File: src/rtl/addsub_pkg.sv
// Shared definitions for the digit-serial adder/subtractor: FSM state
// encodings and elaboration-time helpers for digit count and counter width.
package addsub_pkg;

    typedef enum logic [1:0] {
        ST_IDLE = 2'd0,
        ST_RUN  = 2'd1,
        ST_DONE = 2'd2
    } state_e;

    // Number of digit steps needed to cover the full operand width.
    function automatic int digit_count(input int width, input int digit);
        return width / digit;
    endfunction

    // Digit counter width; at least one bit even when a single step suffices.
    function automatic int cnt_width(input int n);
        return (n <= 1) ? 1 : $clog2(n);
    endfunction

endpackage

File: src/rtl/digit_rca.sv
// DIGIT-bit ripple-carry adder. Besides the sum and carry out it exposes the
// carry into its MSB so the caller can derive two's-complement overflow.
module digit_rca #(
    parameter int DIGIT = 4
) (
    input  logic [DIGIT-1:0] a,
    input  logic [DIGIT-1:0] b,
    input  logic             cin,
    output logic [DIGIT-1:0] sum,
    output logic             cout,
    output logic             cmsb
);

    logic [DIGIT:0] carry_s;

    // Bit-by-bit ripple of the carry through the digit.
    always_comb begin
        carry_s    = '0;
        sum        = '0;
        carry_s[0] = cin;
        for (int i = 0; i < DIGIT; i++) begin
            sum[i]         = a[i] ^ b[i] ^ carry_s[i];
            carry_s[i + 1] = (a[i] & b[i]) | (carry_s[i] & (a[i] ^ b[i]));
        end
    end

    assign cout = carry_s[DIGIT];
    assign cmsb = carry_s[DIGIT-1];

endmodule

File: src/rtl/serial_add_sub.sv
// Digit-serial adder/subtractor. One operand pair is accepted per valid/ready
// handshake and processed DIGIT bits per clock, LSB digit first, through one
// shared ripple-carry digit adder. Subtraction is A + ~B + 1.
module serial_add_sub
    import addsub_pkg::*;
#(
    parameter int WIDTH = 16,
    parameter int DIGIT = 4
) (
    input  logic             clk,
    input  logic             rst_n,
    input  logic             in_valid,
    output logic             in_ready,
    input  logic [WIDTH-1:0] a,
    input  logic [WIDTH-1:0] b,
    input  logic             subtract,
    output logic             out_valid,
    input  logic             out_ready,
    output logic [WIDTH-1:0] result,
    output logic             cout,
    output logic             overflow,
    output logic             zero
);

    localparam int N  = digit_count(WIDTH, DIGIT);
    localparam int CW = cnt_width(N);

    state_e           state_r;
    state_e           state_s;
    logic [WIDTH-1:0] a_r;
    logic [WIDTH-1:0] b_r;
    logic             sub_r;
    logic [CW-1:0]    cnt_r;
    logic             carry_r;
    logic [WIDTH-1:0] result_r;
    logic             cout_r;
    logic             ovf_r;
    logic             zero_r;
    logic             out_valid_r;
    logic             in_ready_r;

    logic             load_s;
    logic             step_s;
    logic             last_s;
    int               base_s;
    logic [DIGIT-1:0] a_dig_s;
    logic [DIGIT-1:0] b_dig_s;
    logic [DIGIT-1:0] sum_s;
    logic             rca_cout_s;
    logic             rca_cmsb_s;
    logic [WIDTH-1:0] result_next_s;

    assign last_s = (cnt_r == CW'(N - 1));

    // Next-state and control decode for the IDLE -> RUN -> DONE sequence.
    always_comb begin
        state_s = state_r;
        load_s  = 1'b0;
        step_s  = 1'b0;
        case (state_r)
            ST_IDLE: begin
                if (in_valid) begin
                    state_s = ST_RUN;
                    load_s  = 1'b1;
                end else begin
                    state_s = ST_IDLE;
                end
            end
            ST_RUN: begin
                step_s = 1'b1;
                if (last_s) begin
                    state_s = ST_DONE;
                end else begin
                    state_s = ST_RUN;
                end
            end
            ST_DONE: begin
                if (out_ready) begin
                    state_s = ST_IDLE;
                end else begin
                    state_s = ST_DONE;
                end
            end
            default: begin
                state_s = ST_IDLE;
            end
        endcase
    end

    // Select the current digit of A and of B (inverted when subtracting).
    always_comb begin
        base_s  = int'(cnt_r) * DIGIT;
        a_dig_s = a_r[base_s +: DIGIT];
        if (sub_r) begin
            b_dig_s = ~b_r[base_s +: DIGIT];
        end else begin
            b_dig_s = b_r[base_s +: DIGIT];
        end
    end

    digit_rca #(
        .DIGIT(DIGIT)
    ) u_digit_rca (
        .a    (a_dig_s),
        .b    (b_dig_s),
        .cin  (carry_r),
        .sum  (sum_s),
        .cout (rca_cout_s),
        .cmsb (rca_cmsb_s)
    );

    // Result with the current digit merged in; zero is judged on this word.
    always_comb begin
        result_next_s                  = result_r;
        result_next_s[base_s +: DIGIT] = sum_s;
    end

    // State register plus registered handshake outputs.
    always_ff @(posedge clk or negedge rst_n) begin
        if (!rst_n) begin
            state_r     <= ST_IDLE;
            out_valid_r <= 1'b0;
            in_ready_r  <= 1'b1;
        end else begin
            state_r     <= state_s;
            out_valid_r <= (state_s == ST_DONE);
            in_ready_r  <= (state_s == ST_IDLE);
        end
    end

    // Operand capture, digit iteration and final flag capture.
    always_ff @(posedge clk or negedge rst_n) begin
        if (!rst_n) begin
            a_r      <= '0;
            b_r      <= '0;
            sub_r    <= 1'b0;
            cnt_r    <= '0;
            carry_r  <= 1'b0;
            result_r <= '0;
            cout_r   <= 1'b0;
            ovf_r    <= 1'b0;
            zero_r   <= 1'b0;
        end else if (load_s) begin
            a_r     <= a;
            b_r     <= b;
            sub_r   <= subtract;
            cnt_r   <= '0;
            carry_r <= subtract;
        end else if (step_s) begin
            result_r <= result_next_s;
            carry_r  <= rca_cout_s;
            if (last_s) begin
                // Counter parks at N-1; it is only cleared on the next accept.
                cout_r <= rca_cout_s;
                ovf_r  <= rca_cout_s ^ rca_cmsb_s;
                zero_r <= (result_next_s == '0);
            end else begin
                cnt_r <= cnt_r + CW'(1);
            end
        end else begin
            // Hold everything, keeping outputs stable while DONE waits.
            cnt_r <= cnt_r;
        end
    end

    assign in_ready  = in_ready_r;
    assign out_valid = out_valid_r;
    assign result    = result_r;
    assign cout      = cout_r;
    assign overflow  = ovf_r;
    assign zero      = zero_r;

endmodule

File: config.mk
export PLATFORM = ihp-sg13g2
export DESIGN_NAME = serial_add_sub
export DESIGN_NICKNAME = d
export VERILOG_FILES = /design/src/rtl/addsub_pkg.sv /design/src/rtl/digit_rca.sv /design/src/rtl/serial_add_sub.sv
export SDC_FILE = /design/constraint.sdc
export NUM_CORES = 1
export LEC_CHECK = 0
export BUFFER_PORTS_ARGS = -buffer_cell sg13g2_buf_2
export CORE_MARGIN = 17
export CORE_UTILIZATION = 50
export CTS_CLUSTER_DIAMETER = 40
export DETAILED_ROUTE_END_ITERATION = 7
export PLACE_DENSITY = 0.76
export SYNTH_ARGS = -nofsm -noshare
export SYNTH_HDL_FRONTEND = slang
export SYNTH_HIERARCHICAL = 1
export SYNTH_SLANG_ARGS = --single-unit
File: constraint.sdc
create_clock -name clk -period 2.5 [get_ports clk]
set_input_delay 0.375 -clock clk [delete_from_list [all_inputs] [get_ports clk]]
set_output_delay 0.375 -clock clk [all_outputs]
set_load 0.1 [all_outputs]
==> results of run 1 <==
==> worst max-delay path: cells and delay by family, from the launching register on <==
kind | cells | cell delay (ns)
and+or+nand+nor | 3 | 0.38
DFF | 1 | 0.28
AOI/OAI and AO/OA | 5 | 0.54
buffers and inverters | 1 | 0.23
xor gates and xnor gates | 1 | 0.31
muxes | 1 | 0.37
==> through the flow <==
stage	instance area [sq um]	instances
floorplan	5160	219
global placement	5650	287
detailed placement	5650	287
CTS	6070	310
global route	6070	310
finish	6070	310
==> Yosys cell counts (4+ instances only) <==
master,instances
sg13g2_nor2_1,12
sg13g2_buf_8,4
sg13g2_o21ai_1,12
sg13g2_nor4_1,5
sg13g2_nand2_1,5
sg13g2_dfrbpq_1,58
sg13g2_mux2_1,51
sg13g2_xnor2_1,7
sg13g2_a21oi_1,12
sg13g2_mux4_1,8
sg13g2_nor3_1,8
sg13g2_inv_1,6
sg13g2_xor2_1,6
==> how the worst min path moves through the flow <==
stage                         start                    to
3_5_place_dp       zero$_DFFE_PN0P_      zero$_DFFE_PN0P_
4_1_cts                        b[1]    b_r[1]$_DFFE_PN0P_
3_3_place_gp   overflow$_DFFE_PN0P_  overflow$_DFFE_PN0P_
5_1_grt                       b[10]   b_r[10]$_DFFE_PN0P_
2_1_floorplan    a_r[4]$_DFFE_PN0P_    a_r[4]$_DFFE_PN0P_
6_report                      b[10]   b_r[10]$_DFFE_PN0P_
==> cell families (layout without fill, tap and decap cells) <==
group | after synthesis | count (layout) | share of synthesized area (%)
multiplexers | 59 | 59 | 23.8
flip-flops | 58 | 58 | 55.1
AND/OR/NAND/NOR | 43 | 43 | 7.70
AO/OA/AOI/OAI | 30 | 30 | 5.59
buffers and inverters | 16 | 107 | 4.15
XOR/XNOR | 13 | 13 | 3.66
==> sequential cells by signal (all words and copies together) (netlist names) <==
| name | count |
|---|---|
| result | 16 |
| cout | 1 |
| in_ready | 1 |
| a_r | 16 |
| out_valid | 1 |
| sub_r | 1 |
| b_r | 16 |
| overflow | 1 |
| zero | 1 |
| cnt_r | 2 |
| state_r | 1 |
| carry_r | 1 |
==> routing by layer <==
layer	share of wire [%]	wire length [um]	up-vias	GRT usage [%]
Metal1	-	-	1025	-
Metal2	53	4630	871	17.6
Metal3	46	3980	30	11.2
Metal4	1.2	107	0	0
Metal5	0	0	-	0
==> area by class of cell <==
type / count / area [sq um]
Multi-Input combinational cell: 145 / 2100
Inverter: 6 / 32.7
Timing Repair Buffer: 78 / 671
Clock inverter: 6 / 32.7
Sequential cell: 58 / 2840
Fill cell: 485 / 3880
Clock buffer: 17 / 392
==> results.toml, run 1 <==
[status]
run_status = "complete, but fails checks"
violations_in_the_final_reports = "max-fanout violations"

[place]
numPortBuffers = 57
placement.setup.worst_slack_ns = 0.303
gp_congestion = 0.510
dp_hpwl_mm = 6.62

[logic_synthesis]
dominantRegCellSynth = "sg13g2_dfrbpq_1"
mean_cell_area_of_the_mapped_netlist_sq_um = 23.6
synth_top_area_cell = "sg13g2_dfrbpq_1"
post_synth_main_area_contributors = "sg13g2_dfrbpq_1 55%, sg13g2_mux2_1 18%, sg13g2_mux4_1 5.9%"
yosysSeqAreaShare_pct = 55.1
yosys.cell_types.count = 27
synthDominantCellAreaShare_pct = 55.1
syn-instance-count = 219
syn_area_sq_um = 5160
synth.net_count = 256
synth-seq-cells = 58
synth_warnings = 4

[run]
max_cap_violations = 0

[detailed_routing]
routed_via_count_divided_by_cell_count = 6.21
routed_wirelength_mm = 8.72
detailedRoute.firstIterationViolations = 146
detail_route.drc_violations = 0
antenna_violating_nets_post_route = 0
detail_route.first_pass.iterations = 5
routed-via-count = 1926
avgRoutedWirePerCell_um = 28.1

[hold_path]
timing.hold.worst_path_depth = 2
timing.hold.worst.class = "input port to flop"

[setup_path]
cp_max_fo = 8
timing.rr.end = "zero$_DFFE_PN0P_"
crit-reg2reg-launch = "cnt_r[0]$_DFFE_PN0P_"
critical-path-top-cell-by-count = "sg13g2_o21ai_1"
crit_start_category = "flop"
worst-endpoint-required_ns = 2.71
timing_worst_setup_path_type = "flop to flop"
r2r.worst_path.cells = 11
cp_data_arrival_time_ns = 2.44
ordered_cell_list_for_the_critical_path = "buf_1 -> mux4_1 -> a22oi_1 -> a21oi_1 -> nor3_2 -> xnor2_1 -> nor3_1 -> a21o_1 -> o21ai_1 -> or3_1 -> o21ai_1"
reg2reg_slack_ns = 0.27
critPathCaptureType = "flop"
timing.critical_path.to = "zero$_DFFE_PN0P_"
critical-path-max-stage-delay_ns = 0.37
critical-path-slowest-cell = "sg13g2_mux4_1"
setup.worst_path.start = "cnt_r[0]$_DFFE_PN0P_"

[layout]
fin_util_pct = 61.0
area_delta_synth_final_pct = 17.7
n_antenna_cell = 0
final_cell_mix = "58 x sg13g2_dfrbpq_1, 58 x sg13g2_buf_2, 51 x sg13g2_mux2_1"
drive_gt1_share_pct = 25.8
nets = 343

[timing]
max_fanout_violation_count = 1
worst_hold_slack_ns = 0.232
slew-limit-headroom_pct = 83.6
setup_repair_after_global_routing_missed_its_margin = "no"
fmaxAchievable_ghz = 0.449
fin_tns_setup_ns = 0
hold_viol_final = 0
layout_setup_ws_ns = 0.274
timing_max_transition_violations_final = 0
period_minus_slack_ns = 2.23
timing.clock.skew_ns = 0.00329
worst_pin_slew_ns = 0.412
timing.final.crit_share_pct = 89.0
report.final.setup_viol = 0

[grt]
grt_max_degree = 17
antenna_found_initial = 0
global_route.usage.total_pct = 7.02
grt_pass1_vias = 2050
wire_length_of_the_first_global_routing_pass_mm = 13.9
grt-ovfl-total = 0

[clock_tree]
clk_latency_ns = 0.33
cts_hold_repair.buffers = 0
cts.repair.resized = 0
clock_slew_seen_by_the_registers_of_the_worst_setup_and_hold_paths_ns = 0.03
clk_root_buffer_cell = "sg13g2_buf_4"
numCtsBuffers = 17
cts.repair_timing.setup_buffer_count = 0
max-clock-path-buffers = 2
deepest_level_of_the_cts_h_tree = 4
clock_sinks = 58
tritoncts_clock_tree = "done"

[floorplan]
core_sq_um = 9950
floorplan.initialDensity_pct = 51.8
tap_cells = 0
fp.dieH_um = 136
die-width_um = 136
std_cell_rows = 26
design.portCount = 58
die-area_sq_um = 18400
Power of run 1 is left out: the tool's default activity adds up to more than one toggle a clock period on the data nets, which glitch-free logic cannot reach.
==> run 2, diff against run 1 <==
Clock period 2.5 ns to 2.6 ns, I/O delays scaled along.
==> run 2 against run 1 <==
Against the previous run: the run still ends with max-fanout violations unresolved; final area down 0.36%; first-iteration DRC count shrank 4.1%; critical path depth unchanged; flip-flop and latch count did not move; cell count shrank 0.97%; hold slack better by 0.015 ns; via count down 4.2%; register-to-register slack improved by 0.05 ns; clock-buffer cell count stayed put; largest cell class unchanged; critical endpoint unchanged.
==> results.toml, run 2 (synthesis results as in run 1) <==
[timing]
timing.clock.skew_ns = 0.00593
setup_repair_after_global_routing_missed_its_margin = "no"
worst_pin_slew_ns = 0.392
report.final.setup_viol = 0
period_minus_slack_ns = 2.28
hold_viol_final = 0
fin_tns_setup_ns = 0
timing.final.crit_share_pct = 87.5
timing_max_transition_violations_final = 0
slew-limit-headroom_pct = 84.4
max_fanout_violation_count = 1
fmaxAchievable_ghz = 0.439

[layout]
finish.cell_count_without_fillers = 307
fin_util_pct = 60.8
nets = 340
final_cell_mix = "58 x sg13g2_dfrbpq_1, 58 x sg13g2_buf_2, 51 x sg13g2_mux2_1"
n_antenna_cell = 0
area_delta_synth_final_pct = 17.3
drive_gt1_share_pct = 26.1

[setup_path]
critPathCaptureType = "flop"
timing_worst_setup_path_type = "flop to flop"
cp_max_fo = 8
ordered_cell_list_for_the_critical_path = "buf_1 -> mux4_1 -> o21ai_1 -> a21oi_1 -> nor3_2 -> xnor2_1 -> nor3_1 -> a21o_1 -> o21ai_1 -> or3_1 -> o21ai_1"
crit_start_category = "flop"
critical-path-max-stage-delay_ns = 0.36
critical-path-top-cell-by-count = "sg13g2_o21ai_1"
worst-endpoint-required_ns = 2.80
cp_data_arrival_time_ns = 2.47
critical-path-slowest-cell = "sg13g2_dfrbpq_1"

[run]
max_cap_violations = 0

[detailed_routing]
detail_route.drc_violations = 0
detail_route.first_pass.iterations = 4
antenna_violating_nets_post_route = 0
routed_via_count_divided_by_cell_count = 6.01
avgRoutedWirePerCell_um = 27.1
detailedRoute.firstIterationViolations = 140
routed_wirelength_mm = 8.31
routed-via-count = 1846

[place]
gp_congestion = 0.509
dp_hpwl_mm = 6.44
placed_cells_incl_taps = 284
numPortBuffers = 57

[grt]
global_route.usage.total_pct = 6.68
grt-ovfl-total = 0
wire_length_of_the_first_global_routing_pass_mm = 13.2
antenna_found_initial = 0
grt_max_degree = 17
grt_pass1_vias = 2032

[clock_tree]
clk_latency_ns = 0.33
cts_hold_repair.buffers = 0
clk_root_buffer_cell = "sg13g2_buf_4"
clock_slew_seen_by_the_registers_of_the_worst_setup_and_hold_paths_ns = 0.03
numCtsBuffers = 17
max-clock-path-buffers = 2
deepest_level_of_the_cts_h_tree = 4
clock_sinks = 58
tritoncts_clock_tree = "done"
cts.repair.resized = 0
cts.repair_timing.setup_buffer_count = 0

[floorplan]
fp.dieH_um = 136
floorplan.initialDensity_pct = 51.8
tap_cells = 0
core_sq_um = 9950
die-area_sq_um = 18400
die-width_um = 136
design.portCount = 58
std_cell_rows = 26

[status]
run_status = "complete, but fails checks"
violations_in_the_final_reports = "max-fanout violations"

[hold_path]
timing.hold.worst.class = "input port to flop"
-- run 2: changes by cell type in the layout (fill, tap and decap cells not counted), sizes merged --
cell	before	now
buf	95	92
-- run 2: critical path, delay by kind of cell (launching register included) --
kind            cells  cell delay (ns)
compound gates      5             0.50
flops               1             0.36
mux                 1             0.31
simple gates        3             0.46
buf+inv             1             0.27
xor+xnor            1             0.24
-- run 2: worst paths after layout --
| kind | from | endpoint | slack (ns) | cells after the start |
|---|---|---|---|---|
| setup / recovery | cnt_r[0]$_DFFE_PN0P_ | zero$_DFFE_PN0P_ | 0.32 | 11 |
| hold / removal | b[4] | b_r[4]$_DFFE_PN0P_ | 0.25 | 2 |
| setup reg to reg | cnt_r[0]$_DFFE_PN0P_ | zero$_DFFE_PN0P_ | 0.32 | 11 |
| hold reg to reg | zero$_DFFE_PN0P_ | zero$_DFFE_PN0P_ | 0.30 | 2 |
| max in group asynchronous | rst_n | result[3]$_DFFE_PN0P_ | 1.79 | 3 |
| min in group asynchronous | rst_n | b_r[2]$_DFFE_PN0P_ | 0.27 | 1 |
-- run 2: cell type report --
class / count / area [sq um]
repair buffers: 75 / 650
clock inverters: 6 / 32.7
clock buffers: 17 / 392
inverters: 6 / 32.7
fillers: 499 / 3900
flip-flops and latches: 58 / 2840
multi-input cells: 145 / 2100
-- run 2: through the flow --
stage	area [sq um]	hold WS (ns)	worst slack (ns)
after floorplan	5160	0.299	0.542
after global placement	5630	0.296	0.458
after detailed placement	5630	0.298	0.353
after CTS	6050	0.232	0.323
after global routing	6050	0.218	0.139
final	6050	0.248	0.324
-- run 2: routing by layer --
layer	wire [um]	vias up	track usage (%)
Metal5	0	-	0
Metal4	90	0	0
Metal3	3860	16	10.8
Metal2	4360	810	16.6
Metal1	-	1020	-
Power of run 2 is left out for the same reason.
==> run 3, diff against run 2 <==
Settings changed: CORE_UTILIZATION 50 to 40, CTS_CLUSTER_DIAMETER 40 to unset, PLACE_DENSITY 0.76 to 0.63.
==> run 3 against run 2 <==
Against the previous run: the run still ends with max-fanout violations unresolved; first-iteration DRC count fell by 21%; worst setup slack better by 0.021 ns; critical path depth unchanged.
==> results.toml, run 3 (synthesis results as in run 1) <==
[clock_tree]
numCtsBuffers = 17
clock_slew_seen_by_the_registers_of_the_worst_setup_and_hold_paths_ns = 0.03
cts.repair_timing.setup_buffer_count = 0
cts.repair.resized = 0
deepest_level_of_the_cts_h_tree = 4
max-clock-path-buffers = 2
clock_sinks = 58
clk_root_buffer_cell = "sg13g2_buf_4"
cts_hold_repair.buffers = 0
clk_latency_ns = 0.34
tritoncts_clock_tree = "done"

[detailed_routing]
avgRoutedWirePerCell_um = 28.4
detail_route.drc_violations = 0
detail_route.first_pass.iterations = 4
antenna_violating_nets_post_route = 0
routed-via-count = 1944
routed_via_count_divided_by_cell_count = 6.27
routed_wirelength_mm = 8.81
detailedRoute.firstIterationViolations = 111

[hold_path]
whs_endpoint = "b_r[10]$_DFFE_PN0P_"
timing.hold.worst.class = "input port to flop"
timing.hold.worst_path_depth = 2
min-delay-start = "b[10]"

[floorplan]
die-area_sq_um = 21800
fp.dieH_um = 148
design.portCount = 58
tap_cells = 0
core_sq_um = 12400
std_cell_rows = 29
floorplan.initialDensity_pct = 41.6
die-width_um = 148

[timing]
max_fanout_violation_count = 1
fin_tns_setup_ns = 0
period_minus_slack_ns = 2.25
hold_viol_final = 0
timing_max_transition_violations_final = 0
timing.clock.skew_ns = 0.0101
report.final.setup_viol = 0
setup_repair_after_global_routing_missed_its_margin = "no"
timing.final.crit_share_pct = 86.7
layout_setup_ws_ns = 0.345
fmaxAchievable_ghz = 0.443
worst_pin_slew_ns = 0.370
worst_hold_slack_ns = 0.240
slew-limit-headroom_pct = 85.2

[layout]
nets = 343
drive_gt1_share_pct = 25.8
final_cell_mix = "58 x sg13g2_dfrbpq_1, 58 x sg13g2_buf_2, 51 x sg13g2_mux2_1"
n_antenna_cell = 0
finish.cell_count_without_fillers = 310
area_delta_synth_final_pct = 17.7

[setup_path]
reg2reg_slack_ns = 0.35
crit-reg2reg-launch = "cnt_r[0]$_DFFE_PN0P_"
timing.rr.end = "zero$_DFFE_PN0P_"
cp_data_arrival_time_ns = 2.47
worst-endpoint-required_ns = 2.81
crit_start_category = "flop"
timing_worst_setup_path_type = "flop to flop"
setup.worst_path.start = "cnt_r[0]$_DFFE_PN0P_"
cp_max_fo = 8
r2r.worst_path.cells = 11
critPathCaptureType = "flop"

[grt]
global_route.usage.total_pct = 5.94
wire_length_of_the_first_global_routing_pass_mm = 14.0
grt-ovfl-total = 0
antenna_found_initial = 0
grt_pass1_vias = 2103
grt_max_degree = 17

[place]
placed_cells_incl_taps = 287
numPortBuffers = 57
dp_hpwl_mm = 6.73
placement.setup.worst_slack_ns = 0.374
gp_congestion = 0.502

[run]
max_cap_violations = 0

[status]
run_status = "complete, but fails checks"
violations_in_the_final_reports = "max-fanout violations"
run 3: layout make-up:
| type | count | area [sq um] |
|---|---|---|
| multi-input combinational | 145 | 2100 |
| inverter | 6 | 32.7 |
| fill | 699 | 6340 |
| sequential | 58 | 2840 |
| clock buffer | 17 | 392 |
| timing repair buffer | 78 | 671 |
| clock inverter | 6 | 32.7 |
run 3: worst max-delay path, stage by stage, from the launching register on:
cell and delay [ns]:
sg13g2_dfrbpq_1 0.27, sg13g2_buf_1 0.30, sg13g2_mux4_1 0.39, sg13g2_a22oi_1 0.11
sg13g2_a21oi_1 0.13, sg13g2_nor3_2 0.15, sg13g2_xnor2_1 0.25, sg13g2_nor3_1 0.15
sg13g2_a21o_1 0.10, sg13g2_o21ai_1 0.06, sg13g2_or3_1 0.15, sg13g2_o21ai_1 0.08
run 3: worst max-delay path by stage:
stage,endpoint,slack (ns),depth (start not counted)
global placement,zero$_DFFE_PN0P_,0.45,11
detailed placement,zero$_DFFE_PN0P_,0.37,11
floorplan,zero$_DFFE_PN0P_,0.54,13
global route,zero$_DFFE_PN0P_,0.13,11
finish,zero$_DFFE_PN0P_,0.35,11
CTS,zero$_DFFE_PN0P_,0.36,11
run 3: routing by layer:
layer | global-route usage (%) | routed length (um)
Metal4 | 0 | 45
Metal2 | 14.2 | 4600
Metal5 | 0 | 0
Metal3 | 10.0 | 4170
run 3: per-stage QoR:
step	area, sq um	utilization, %
after floorplan	5160	-
after global placement	5650	45.5
after detailed placement	5650	45.5
after CTS	6070	48.9
after global routing	6070	48.9
final	6070	48.9
Power of run 3 is left out for the same reason.
